$ cat config.mk
export PLATFORM = ihp-sg13g2
export DESIGN_NAME = multicycle_control
export DESIGN_NICKNAME = d
export VERILOG_FILES = /design/src/rtl/multicycle_control.sv
export SDC_FILE = /design/constraint.sdc
export NUM_CORES = 1
export LEC_CHECK = 0
export BUFFER_PORTS_ARGS = -buffer_cell sg13g2_buf_2
export CORE_AREA = 20 20 83 86
export DETAILED_ROUTE_END_ITERATION = 10
export DIE_AREA = 0 0 103 106
export PLACE_DENSITY = 0.69
export SETUP_SLACK_MARGIN = 0.5
export SYNTH_ARGS = -nofsm -noshare
export SYNTH_HDL_FRONTEND = slang
export SYNTH_SLANG_ARGS = --single-unit
$ cat constraint.sdc
create_clock -name clk -period 2 [get_ports clk]
set_clock_uncertainty 0.2 [all_clocks]
set_input_delay 0.6 -clock clk [delete_from_list [all_inputs] [get_ports clk]]
set_output_delay 0.6 -clock clk [all_outputs]
set_load 0.05 [all_outputs]
$ cat src/rtl/multicycle_control.sv
// Moore-style control FSM for a multicycle RV32I subset datapath with a unified
// memory port that may stall via mem_ready.
module multicycle_control (
  input  logic        clk,
  input  logic        rst_n,
  input  logic [31:0] instr,
  input  logic        Zero,
  input  logic        mem_ready,
  output logic        PCWrite,
  output logic        IRWrite,
  output logic        AdrSrc,
  output logic        MemWrite,
  output logic        RegWrite,
  output logic [1:0]  ResultSrc,
  output logic [1:0]  ALUSrcA,
  output logic [1:0]  ALUSrcB,
  output logic [2:0]  ALUctrl,
  output logic [2:0]  ImmSrc,
  output logic        retire,
  output logic        trap,
  output logic [3:0]  state
);

  typedef enum logic [3:0] {
    StFetch    = 4'd0,
    StDecode   = 4'd1,
    StMemAdr   = 4'd2,
    StMemRead  = 4'd3,
    StMemWb    = 4'd4,
    StMemWrite = 4'd5,
    StExecR    = 4'd6,
    StExecI    = 4'd7,
    StAluWb    = 4'd8,
    StBranch   = 4'd9,
    StJal      = 4'd10,
    StJalr     = 4'd11,
    StTrap     = 4'd12
  } state_e;

  localparam logic [6:0] OpLoad   = 7'b0000011;
  localparam logic [6:0] OpStore  = 7'b0100011;
  localparam logic [6:0] OpR      = 7'b0110011;
  localparam logic [6:0] OpI      = 7'b0010011;
  localparam logic [6:0] OpBranch = 7'b1100011;
  localparam logic [6:0] OpJal    = 7'b1101111;
  localparam logic [6:0] OpJalr   = 7'b1100111;

  state_e      state_q, state_d;
  logic        retire_q, retire_d;
  logic        trap_q, trap_d;
  logic        pc_write, ir_write, mem_write, reg_write;
  logic [6:0]  opcode;
  logic [2:0]  funct3;
  logic        unused_instr;

  assign opcode = instr[6:0];
  assign funct3 = instr[14:12];
  assign unused_instr = ^{instr[31], instr[29:15], instr[11:7]};

  always_ff @(posedge clk or negedge rst_n) begin
    if (!rst_n) begin
      state_q  <= StFetch;
      retire_q <= 1'b0;
      trap_q   <= 1'b0;
    end else begin
      state_q  <= state_d;
      retire_q <= retire_d;
      trap_q   <= trap_d;
    end
  end

  always_comb begin
    state_d   = state_q;
    pc_write  = 1'b0;
    ir_write  = 1'b0;
    mem_write = 1'b0;
    reg_write = 1'b0;
    AdrSrc    = 1'b0;
    ResultSrc = 2'b00;
    ALUSrcA   = 2'b00;
    ALUSrcB   = 2'b00;
    ALUctrl   = 3'b000;
    case (state_q)
      StFetch: begin
        ALUSrcB   = 2'b10;
        ResultSrc = 2'b10;
        pc_write  = mem_ready;
        ir_write  = mem_ready;
        if (mem_ready) state_d = StDecode;
      end
      StDecode: begin
        ALUSrcA = 2'b01;
        ALUSrcB = 2'b01;
        case (opcode)
          OpLoad, OpStore: state_d = StMemAdr;
          OpR:      state_d = (funct3 inside {3'b000, 3'b100, 3'b111}) ? StExecR : StTrap;
          OpI:      state_d = (funct3 == 3'b000) ? StExecI : StTrap;
          OpBranch: state_d = (funct3 inside {3'b000, 3'b001}) ? StBranch : StTrap;
          OpJal:    state_d = StJal;
          OpJalr:   state_d = StJalr;
          default:  state_d = StTrap;
        endcase
      end
      StMemAdr: begin
        ALUSrcA = 2'b10;
        ALUSrcB = 2'b01;
        state_d = (opcode == OpLoad) ? StMemRead : StMemWrite;
      end
      StMemRead: begin
        AdrSrc = 1'b1;
        if (mem_ready) state_d = StMemWb;
      end
      StMemWb: begin
        ResultSrc = 2'b01;
        reg_write = 1'b1;
        state_d   = StFetch;
      end
      StMemWrite: begin
        AdrSrc    = 1'b1;
        mem_write = 1'b1;
        if (mem_ready) state_d = StFetch;
      end
      StExecR: begin
        ALUSrcA = 2'b10;
        case (funct3)
          3'b000:  ALUctrl = instr[30] ? 3'b001 : 3'b000;
          3'b100:  ALUctrl = 3'b010;
          3'b111:  ALUctrl = 3'b011;
          default: ALUctrl = 3'b000;
        endcase
        state_d = StAluWb;
      end
      StExecI: begin
        ALUSrcA = 2'b10;
        ALUSrcB = 2'b01;
        state_d = StAluWb;
      end
      StAluWb: begin
        reg_write = 1'b1;
        state_d   = StFetch;
      end
      StBranch: begin
        ALUSrcA  = 2'b10;
        ALUctrl  = funct3[0] ? 3'b101 : 3'b111;
        pc_write = Zero;
        state_d  = StFetch;
      end
      // JALR computes its target first, then shares the JAL link/jump step.
      StJalr: begin
        ALUSrcA = 2'b10;
        ALUSrcB = 2'b01;
        state_d = StJal;
      end
      StJal: begin
        ALUSrcA  = 2'b01;
        ALUSrcB  = 2'b10;
        pc_write = 1'b1;
        state_d  = StAluWb;
      end
      StTrap:  state_d = StTrap;
      default: state_d = StFetch;
    endcase
  end

  always_comb begin
    case (opcode)
      OpStore:  ImmSrc = 3'b001;
      OpBranch: ImmSrc = 3'b010;
      OpJal:    ImmSrc = 3'b011;
      default:  ImmSrc = 3'b000;
    endcase
  end

  assign retire_d = (state_d == StFetch) &&
                    (state_q inside {StMemWb, StMemWrite, StAluWb, StBranch});
  assign trap_d   = trap_q | (state_d == StTrap);

  // Write strobes are gated by reset so an abort takes effect before the next edge.
  assign PCWrite  = pc_write & rst_n;
  assign IRWrite  = ir_write & rst_n;
  assign MemWrite = mem_write & rst_n;
  assign RegWrite = reg_write & rst_n;
  assign retire   = retire_q;
  assign trap     = trap_q;
  assign state    = state_q;

endmodule

==> results of run 1 <==
-- worst max-delay path by stage --
stage          startpoint   endpoint  slack (ns)  cells after the start
2_1_floorplan    instr[0]  ImmSrc[1]       0.009                      3
3_3_place_gp     instr[0]  ImmSrc[0]       -0.09                      7
3_5_place_dp     instr[0]  ImmSrc[0]       -0.09                      7
4_1_cts          instr[5]  ImmSrc[1]       -0.05                      7
5_1_grt          instr[1]  ImmSrc[1]       -0.09                      7
6_report         instr[1]  ImmSrc[1]       -0.06                      7
-- registers in the layout, summed over array words and instances, names as in the netlist --
| signal | count |
|---|---|
| state | 4 |
| retire | 1 |
| trap | 1 |
-- timing repair --
action,4_1_cts,5_1_grt
pin swaps,28,18
setup buffers,47,15
setup endpoints to repair,19,22
gates resized for setup,78,36
-- power groups by stage --
| stage | Clock (mW) | Combinational [mW] | Sequential [mW] |
|---|---|---|---|
| global placement | 0 | 0.555 | 0.239 |
| floorplan | 0 | 0.430 | 0.276 |
| finish | 0.0564 | 1.01 | 0.237 |
| detailed placement | 0 | 0.563 | 0.240 |
| global route | 0.0648 | 1.07 | 0.238 |
| CTS | 0.0566 | 0.865 | 0.233 |
-- cell type report --
class / instances / area (um2) / area share, %
multi-input combinational: 97 / 1070 / 33.1
timing repair buffer: 119 / 1770 / 55.1
clock buffer: 3 / 27.2 / 0.846
inverter: 4 / 41.7 / 1.30
tie: 1 / 7.26 / 0.225
sequential: 6 / 301 / 9.36
-- per-stage QoR --
step                setup slack, ns  util, %
floorplan                   0.00949        -
global placement            -0.0867     48.9
detailed placement          -0.0920     48.9
CTS                         -0.0502     76.1
global route                -0.0917     85.3
finish                      -0.0568     85.3
-- cells by family after synthesis --
logic type	count (synthesis)	share of synthesized area, %
compound gates	31	23.0
buf+inv	10	7.37
flops	6	22.1
mux	1	1.36
other cells	1	0.546
simple gates	65	45.6
-- routing by layer --
layer / share of wire (%) / track usage (%) / vias up / routed length [um]
Metal1: - / - / 634 / -
Metal3: 40 / 9.64 / 85 / 2450
Metal5: 0 / 0 / - / 0
Metal4: 6.9 / 0.690 / 0 / 421
Metal2: 53 / 19.6 / 662 / 3240
-- cell usage in the layout, fill, tap and decap left out --
master,count
buf_2,42
buf_1,41
buf_8,24
o21ai_1,16
buf_16,11
nor2_2,9
nor2_1,9
nand2_2,8
nor2b_2,6
a22oi_1,5
and2_2,4
nand2b_1,4
buf_4,4
dfrbpq_2,4
and3_1,3
a21oi_2,3
nand3_1,3
nand4_1,3
a21oi_1,3
a21o_1,3
nor4_2,3
and2_1,2
nor3_2,2
nand2b_2,2
nor2b_1,2
dfrbpq_1,2
inv_2,1
inv_4,1
nand2_1,1
nand3b_1,1
and4_1,1
inv_1,1
a221oi_1,1
nor3_1,1
inv_8,1
and3_2,1
mux2_2,1
tielo,1
==> summary.txt, run 1 <==
Status
  – Run status: finished with violations
  – Failing checks: setup timing

Synth
  – Post-synth top cells: 16 x nor2_1, 16 x o21ai_1
  – Top FF cell, synth: dfrbpq_1
  – Warnings, synthesis: 1
  – Cell area after synthesis: 0.00133 mm2
  – Post-synthesis register bit count: 6
  – Mapped Nets: 150
  – Syn_area_per_cell: 11.7 um2
  – Netlist cell types: 27
  – Sequential share of the synthesized area: 22.1%
  – Mapped Cells: 114
  – Top-area cell type share of the netlist area: 22.1%
  – Synth area leaders: dfrbpq_1 22%, o21ai_1 11%, nor2_1 8.7%
  – Synth area leader: dfrbpq_1

Clock tree
  – CTS max path bufs: 2
  – Clock slew at reported path FFs: 0.04 ns
  – Post-CTS Hold Buffers: 0
  – Worst-skew pair later-pin latency: 0.15 ns
  – Inserted Clock Buffers: 3
  – CTS sink count: 6
  – CTS root buf: buf_2
  – H-Tree Depth: 1
  – CTS tree: done

STA
  – Fin crit period: 2.06 ns
  – Hold WS: 0.103 ns
  – Final cycle utilization of the critical path: 103%
  – FMAX: 486 MHz
  – Slew Limit Fails: 0
  – Tightest Pin Transition: 0.171 ns
  – Setup TNS: -0.105 ns
  – Slew headroom: 93.2%
  – Setup ws final: -0.0568 ns
  – RSZ-0062 raised after global routing: true
  – Final setup viols: 2
  – Max-fanout violation count: 0
  – Final hold vios: 0

Floorplan
  – Tapcells inserted: 0
  – # IOs: 59
  – Die Width: 103 um
  – DIE HEIGHT: 106 um
  – Starting Density: 35.2%
  – Die footprint: 0.0109 mm2
  – Core area: 0.00377 mm2
  – Row cnt: 16

Critical path
  – Reg-to-reg endpoint: trap$_DFF_PN0_
  – CP max FO: 3
  – CP max stage delay: 0.17 ns
  – Crit path buf inv count: 3
  – FF-to-FF setup slack: 0.35 ns
  – Crit-path cells: buf_16, and2_2, and4_1, nand2_2, buf_1, o21ai_1, buf_4
  – Startpoint Class: input port
  – Reg2Reg Depth: 15
  – CP max stage cell: and4_1
  – Worst path arrival time: 1.26 ns
  – Critical path required time: 1.20 ns
  – Start of the worst register-to-register path: state[2]$_DFF_PN0_
  – Crit-path leading delay family: simple AND/OR/NAND/NOR gates
  – Setup CP Type: input port to output pin
  – Setup crit end kind: output pin

Min path
  – Hold Crit Class: flop to flop
  – Worst Min Path Start: trap$_DFF_PN0_
  – WHS Endpoint: trap$_DFF_PN0_
  – Hold Path Stages: 1

Place
  – DP HPWL: 3.06 mm
  – Cell Count Post-Placement: 165
  – IO Port Bufs: 36
  – Routability cong.: 0.570
  – Placed inst area: 0.00185 mm2

Drt
  – Wire per inst: 26.6 um
  – DR pass1 iterations: 4
  – Routed WL: 6.11 mm
  – Vias: 1381
  – DR DRC count: 0
  – Initial DRC count: 133
  – Antenna Nets Post-Route: 0
  – Vias per cell: 6.00

Pwr
  – P_sw: 0.561 mW
  – Combinational share of power: 77.4%
  – Flop pwr share: 18.2%
  – Peak supply drop: 2.15 mV
  – Clock Power Share: 4.3%
  – Leak: 82.3 nW
  – Internal: 0.739 mW
  – PwrDens: 404 mW/mm2
  – Sw frac: 43.1%
  – Total power: 1.30 mW

Global route
  – Largest net degree at the start of global routing: 9
  – Initial antenna violation count: 0
  – Grt ovf: 0
  – Number of global-route vias before repair: 1289
  – GRT Util Overall: 7.08%
  – First-pass GRT wire length: 8.63 mm

Finish
  – # diodes: 0
  – Syn-to-layout area delta: 142%
  – Post-route cell area: 0.00322 mm2
  – FILL cells: 134
  – Final nets: 268
  – Non-filler instance count after layout: 230
  – Share of cells above drive strength 1: 55.2%

Run
  – Max-cap viol count: 0
Power figures use the tool's default switching activity.
==> run 2, diff against run 1 <==
- REMOVE_ABC_BUFFERS: default -> 1
- SKIP_LAST_GASP: default -> 1
==> run 2 against run 1 <==
- the run still ends with setup timing unresolved
- total power fell by 3.9%
- first-iteration DRC count increased by 74%
- worst setup slack got worse by 0.0040 ns
- via count decreased by 3.1%
- global-route usage decreased by 0.89 points
- clock power grew 17%
- combinational power fell by 6%
- maximum frequency down 0.19%
- design area shrank 8.1%
==> summary.txt, run 2 (same netlist as run 1, synthesis figures left out) <==
Pwr
  – Clock Power Share: 5.3%
  – Peak supply drop: 5.32 mV
  – PwrDens: 423 mW/mm2
  – P_sw: 0.554 mW
  – Flop pwr share: 18.9%
  – Leak: 91.3 nW
  – Combinational share of power: 75.8%
  – Sw frac: 44.3%
  – Internal: 0.696 mW

Drt
  – Routed WL: 5.59 mm
  – DR pass1 iterations: 4
  – Wire per inst: 25.0 um
  – Initial DRC count: 231
  – Vias per cell: 6.00
  – DR DRC count: 0
  – Vias: 1338
  – Antenna Nets Post-Route: 0

STA
  – Setup ws final: -0.0607 ns
  – FMAX: 485 MHz
  – Fin crit period: 2.06 ns
  – Hold WS: 0.0876 ns
  – Final cycle utilization of the critical path: 103%
  – Final setup viols: 2
  – Tightest Pin Transition: 0.197 ns
  – RSZ-0062 raised after global routing: true
  – Slew headroom: 92.1%
  – Slew Limit Fails: 0
  – Max-fanout violation count: 0
  – Final hold vios: 0

Critical path
  – Setup CP Type: input port to output pin
  – Setup crit end kind: output pin
  – CP max stage delay: 0.19 ns
  – Critical path required time: 1.20 ns
  – Crit-path leading delay family: simple AND/OR/NAND/NOR gates
  – Crit-path cells: buf_8, and2_2, and4_1, nand2_2, buf_1, o21ai_1, buf_4
  – CP max stage cell: and4_1
  – Crit path buf inv count: 3
  – Startpoint Class: input port
  – Worst path arrival time: 1.26 ns
  – CP max FO: 2

Floorplan
  – Core area: 0.00377 mm2
  – # IOs: 59
  – Starting Density: 35.2%
  – Die footprint: 0.0109 mm2
  – Die Width: 103 um
  – DIE HEIGHT: 106 um
  – Tapcells inserted: 0
  – Row cnt: 16

Place
  – DP HPWL: 3.07 mm
  – Routability cong.: 0.560
  – IO Port Bufs: 36
  – Placed inst area: 0.00175 mm2
  – Cell Count Post-Placement: 168

Finish
  – Non-filler instance count after layout: 223
  – Post-route cell area: 0.00296 mm2
  – Most frequent cells in the layout: 56 x buf_1, 26 x buf_8, 22 x buf_2
  – FILL cells: 149
  – # diodes: 0
  – Share of cells above drive strength 1: 43.9%
  – Final nets: 261
  – Area occupied by multi-input gates: 0.00105 mm2
  – Storage cell area: 301 um2
  – Finished Core Util: 78.4%
  – Largest register FFs: 4
  – Most common cell after layout, fill and taps aside: buf_1
  – Syn-to-layout area delta: 122%

Clock tree
  – Clock slew at reported path FFs: 0.04 ns
  – CTS max path bufs: 2
  – H-Tree Depth: 1
  – Post-CTS Hold Buffers: 0
  – CTS sink count: 6
  – CTS root buf: buf_2
  – CTS tree: done
  – Inserted Clock Buffers: 3
  – Worst-skew pair later-pin latency: 0.16 ns

Global route
  – Number of global-route vias before repair: 1199
  – Grt ovf: 0
  – Initial antenna violation count: 0
  – First-pass GRT wire length: 7.62 mm
  – GRT Util Overall: 6.19%
  – Largest net degree at the start of global routing: 9

Status
  – Failing checks: setup timing
  – Run status: finished with violations

Run
  – Max-cap viol count: 0

Min path
  – Hold Crit Class: flop to flop
==> run 2: cell types whose count changed in the layout (fill, tap and decap cells not counted), moves of 2 or more <==
cell / delta
buf_8: +2
nand2_2: -3
buf_2: -20
buf_1: +15
nand2_1: +3
buf_16: -5
==> run 2: routing by layer <==
metal	global-route usage (%)	part of all wire, %	wire (um)
Metal2	18.4	55	3090
Metal5	0	0.21	12
Metal3	7.57	37	2040
Metal4	0.552	7.9	443
==> run 2: layout make-up <==
cell class	instances	area share, %
sequential	6	10.2
clock buffer	3	0.920
multi-input combinational	97	35.4
timing repair buffer	112	52.0
tie	1	0.245
inverter	4	1.29
==> run 2: stage by stage <==
step	TNS, ns	worst slack, ns	total power, mW
after floorplan	-0.677	-0.280	0.593
after global placement	-0.176	-0.0925	0.754
after detailed placement	-0.204	-0.104	0.766
after CTS	-0.0845	-0.0425	1.12
after global routing	-0.343	-0.135	1.29
final	-0.119	-0.0607	1.25
==> run 2: worst reg2reg max path, delay by kind of cell, from the launching register on <==
family | cells | stage delay, ns
flip-flops | 1 | 0.25
buffers and inverters | 2 | 0.22
AND/OR/NAND/NOR | 2 | 0.27
AO/OA/AOI/OAI | 4 | 0.37
==> run 2: what timing repair did <==
action                     4_1_cts  5_1_grt
gates resized for setup         87       24
setup buffers                   41       11
pin swaps                       23       17
setup endpoints to repair       23       23
==> run 2: path summary, 6_finish.rpt <==
kind,slack [ns],endpoint,from,cells after the start
max,-0.06,ImmSrc[1],instr[0],7
min,0.09,trap$_DFF_PN0_,trap$_DFF_PN0_,1
max reg2reg,0.58,trap$_DFF_PN0_,state[0]$_DFF_PN0_,8
min reg2reg,0.09,trap$_DFF_PN0_,trap$_DFF_PN0_,1
max in group asynchronous,0.84,trap$_DFF_PN0_,rst_n,4
min in group asynchronous,0.47,state[0]$_DFF_PN0_,rst_n,2
==> run 2: power by group through the flow <==
stage | clock (mW) | combinational [mW] | sequential [mW]
after floorplan | 0 | 0.301 | 0.292
after global placement | 0 | 0.531 | 0.223
after detailed placement | 0 | 0.542 | 0.223
after CTS | 0.0567 | 0.838 | 0.230
after global routing | 0.0679 | 0.986 | 0.238
final | 0.0659 | 0.948 | 0.236
==> run 3, diff against run 2 <==
- ABC_AREA: default -> 1
- PLACE_DENSITY: 0.69 -> 0.68
==> run 3 against run 2 <==
- the flow still finishes with violations (setup timing)
- sequential power is 3% higher
- clock power down 3%
- flip-flop and latch count did not move
- worst hold slack improved by 0.024 ns
- core utilization increased by 0.19 points
- critical endpoint is now ALUctrl[0]
- largest cell class unchanged
- highest routed layer unchanged
==> summary.txt, run 3 <==
Status
  – Run status: finished with violations
  – Failing checks: setup timing

Finish
  – Most frequent cells in the layout: 76 x buf_1, 26 x buf_2, 22 x nand2_2
  – Final nets: 291
  – Share of cells above drive strength 1: 47.4%
  – Largest register FFs: 4
  – Syn-to-layout area delta: 134%
  – FILL cells: 146
  – Most common cell after layout, fill and taps aside: buf_1
  – # diodes: 0
  – Finished Core Util: 78.6%

Drt
  – Antenna Nets Post-Route: 0
  – DR DRC count: 0
  – DR pass1 iterations: 4
  – Wire per inst: 25.4 um
  – Vias per cell: 5.67
  – Vias: 1435
  – Initial DRC count: 140
  – Routed WL: 6.42 mm

Critical path
  – CP max FO: 3
  – CP max stage delay: 0.14 ns
  – Setup crit end kind: output pin
  – Crit-path cells: buf_16, inv_8, nand2_2, or2_1, inv_2, a221oi_1, nor2_1, buf_8
  – Crit path buf inv count: 4
  – Worst path arrival time: 1.23 ns
  – Setup CP Type: input port to output pin
  – CP max stage cell: or2_1
  – Startpoint Class: input port
  – Crit-path leading delay family: simple AND/OR/NAND/NOR gates
  – Critical path required time: 1.20 ns

Pwr
  – PwrDens: 463 mW/mm2
  – Leak: 91.1 nW
  – Flop pwr share: 17.7%
  – P_sw: 0.647 mW
  – Internal: 0.725 mW
  – Sw frac: 47.1%
  – Combinational share of power: 77.6%
  – Clock Power Share: 4.7%
  – Peak supply drop: 9.43 mV

Clock tree
  – Clock slew at reported path FFs: 0.04 ns
  – Worst-skew pair later-pin latency: 0.16 ns
  – CTS sink count: 6
  – H-Tree Depth: 1
  – CTS tree: done
  – Inserted Clock Buffers: 3
  – CTS root buf: buf_2
  – CTS max path bufs: 2
  – Post-CTS Hold Buffers: 0

STA
  – Slew headroom: 90.8%
  – Setup TNS: -0.0396 ns
  – Tightest Pin Transition: 0.230 ns
  – Hold WS: 0.112 ns
  – Final cycle utilization of the critical path: 101%
  – Max-fanout violation count: 0
  – RSZ-0062 raised after global routing: true
  – Slew Limit Fails: 0
  – Final setup viols: 4
  – Final hold vios: 0
  – Fin crit period: 2.03 ns
  – Setup ws final: -0.0291 ns
  – FMAX: 493 MHz

Global route
  – First-pass GRT wire length: 7.97 mm
  – GRT Util Overall: 6.73%
  – Number of global-route vias before repair: 1229
  – Grt ovf: 0
  – Initial antenna violation count: 0
  – Largest net degree at the start of global routing: 8

Synth
  – Post-synth top cells: 27 x nand2_1, 24 x inv_1, 21 x nor2_1
  – Syn_area_per_cell: 9.96 um2
  – Top-count cell post-synth: nand2_1
  – Top-area cell type share of the netlist area: 23.2%
  – Synth area leader: dfrbpq_1
  – Mapped Cells: 127
  – Cell area after synthesis: 0.00126 mm2
  – Sequential share of the synthesized area: 23.2%
  – Netlist cell types: 21
  – Post-synthesis register bit count: 6
  – Synth area leaders: dfrbpq_1 23%, nand2_1 15%, nor2_1 12%
  – Warnings, synthesis: 1
  – Top FF cell, synth: dfrbpq_1

Floorplan
  – Row cnt: 16
  – Die footprint: 0.0109 mm2
  – # IOs: 59
  – Die Width: 103 um
  – Starting Density: 33.5%
  – Tapcells inserted: 0
  – Core area: 0.00377 mm2
  – DIE HEIGHT: 106 um

Place
  – Routability cong.: 0.541
  – DP HPWL: 2.88 mm
  – IO Port Bufs: 36

Run
  – Max-cap viol count: 0

Min path
  – Hold Crit Class: flop to flop
run 3: cell count changes after synthesis, sizes merged, moves of 5 or more:
cell,before,now
buf,6,1
nor3,3,8
a22oi,5,0
and2,6,0
nand2,9,33
nand3,3,8
nor2,18,24
inv,4,25
o21ai,16,1
nor2b,8,3
run 3: power by group through the flow:
stage / Clock [mW] / Sequential [mW] / Combinational (mW)
after floorplan: 0 / 0.288 / 0.298
after global placement: 0 / 0.238 / 0.494
after detailed placement: 0 / 0.240 / 0.499
after CTS: 0.0604 / 0.238 / 0.839
after global routing: 0.0691 / 0.247 / 1.12
final: 0.0640 / 0.243 / 1.06
run 3: kinds of logic after synthesis:
| group | share of synthesized area [%] |
|---|---|
| DFF | 23.2 |
| other | 0.574 |
| and+or+nand+nor | 54.9 |
| buffers and inverters | 11.8 |
| AOI/OAI and AO/OA | 9.47 |
run 3: area by class of cell:
cell class | count | area (um2) | area share (%)
Inverter | 25 | 207 | 6.98
Multi-Input combinational cell | 94 | 994 | 33.5
Clock buffer | 3 | 27.2 | 0.918
Timing Repair Buffer | 124 | 1430 | 48.2
Sequential cell | 6 | 301 | 10.2
Tie cell | 1 | 7.26 | 0.245
run 3: worst paths after layout:
path	slack, ns	end	cells after the start	start
worst max-delay path	-0.03	ALUctrl[0]	8	instr[14]
worst min-delay path	0.11	trap$_DFF_PN0_	2	trap$_DFF_PN0_
worst min register to register	0.11	trap$_DFF_PN0_	2	trap$_DFF_PN0_
min in group asynchronous	0.61	state[3]$_DFF_PN0_	2	rst_n
worst max register to register	0.09	retire$_DFF_PN0_	19	state[0]$_DFF_PN0_
max in group asynchronous	0.96	state[1]$_DFF_PN0_	2	rst_n
run 3: worst reg2reg max path: stages, from the launching register on:
cell and delay (ns):
dfrbpq_2 0.23, buf_1 0.10, nor2_2 0.04, inv_2 0.05, nor2_2 0.05, nand2_2 0.06, buf_1 0.07, buf_1 0.07
buf_1 0.08, buf_1 0.08, buf_1 0.09, buf_1 0.07, buf_1 0.06, buf_1 0.07, buf_1 0.08, buf_1 0.08
nand3_1 0.09, nor2_1 0.09, nand2_2 0.08, nor2_2 0.05
run 3: metrics by stage:
stage | power [mW] | area (um2) | setup WS, ns | cells
5_1_grt | 1.43 | 2960 | -0.117 | 253
3_3_place_gp | 0.731 | 1690 | -0.0114 | 177
2_1_floorplan | 0.586 | 1260 | -0.195 | 126
4_1_cts | 1.14 | 2690 | 0.0213 | 238
3_5_place_dp | 0.739 | 1690 | -0.0213 | 177
6_report | 1.37 | 2960 | -0.0291 | 253
run 3: repair_timing:
| item | in CTS | in global routing |
|---|---|---|
| hold endpoints to repair | 0 | 0 |
| setup endpoints to repair | 18 | 23 |
| pin swaps | 17 | 12 |
| gates resized for setup | 91 | 28 |
| setup buffers | 58 | 15 |
run 3: per-layer routing:
layer	track usage, %	share of wire, %	vias up	wire, um
Metal1	-	-	651	-
Metal2	18.5	49	665	3130
Metal3	8.82	40	117	2560
Metal4	1.33	11	2	715
Metal5	0	0.20	-	13
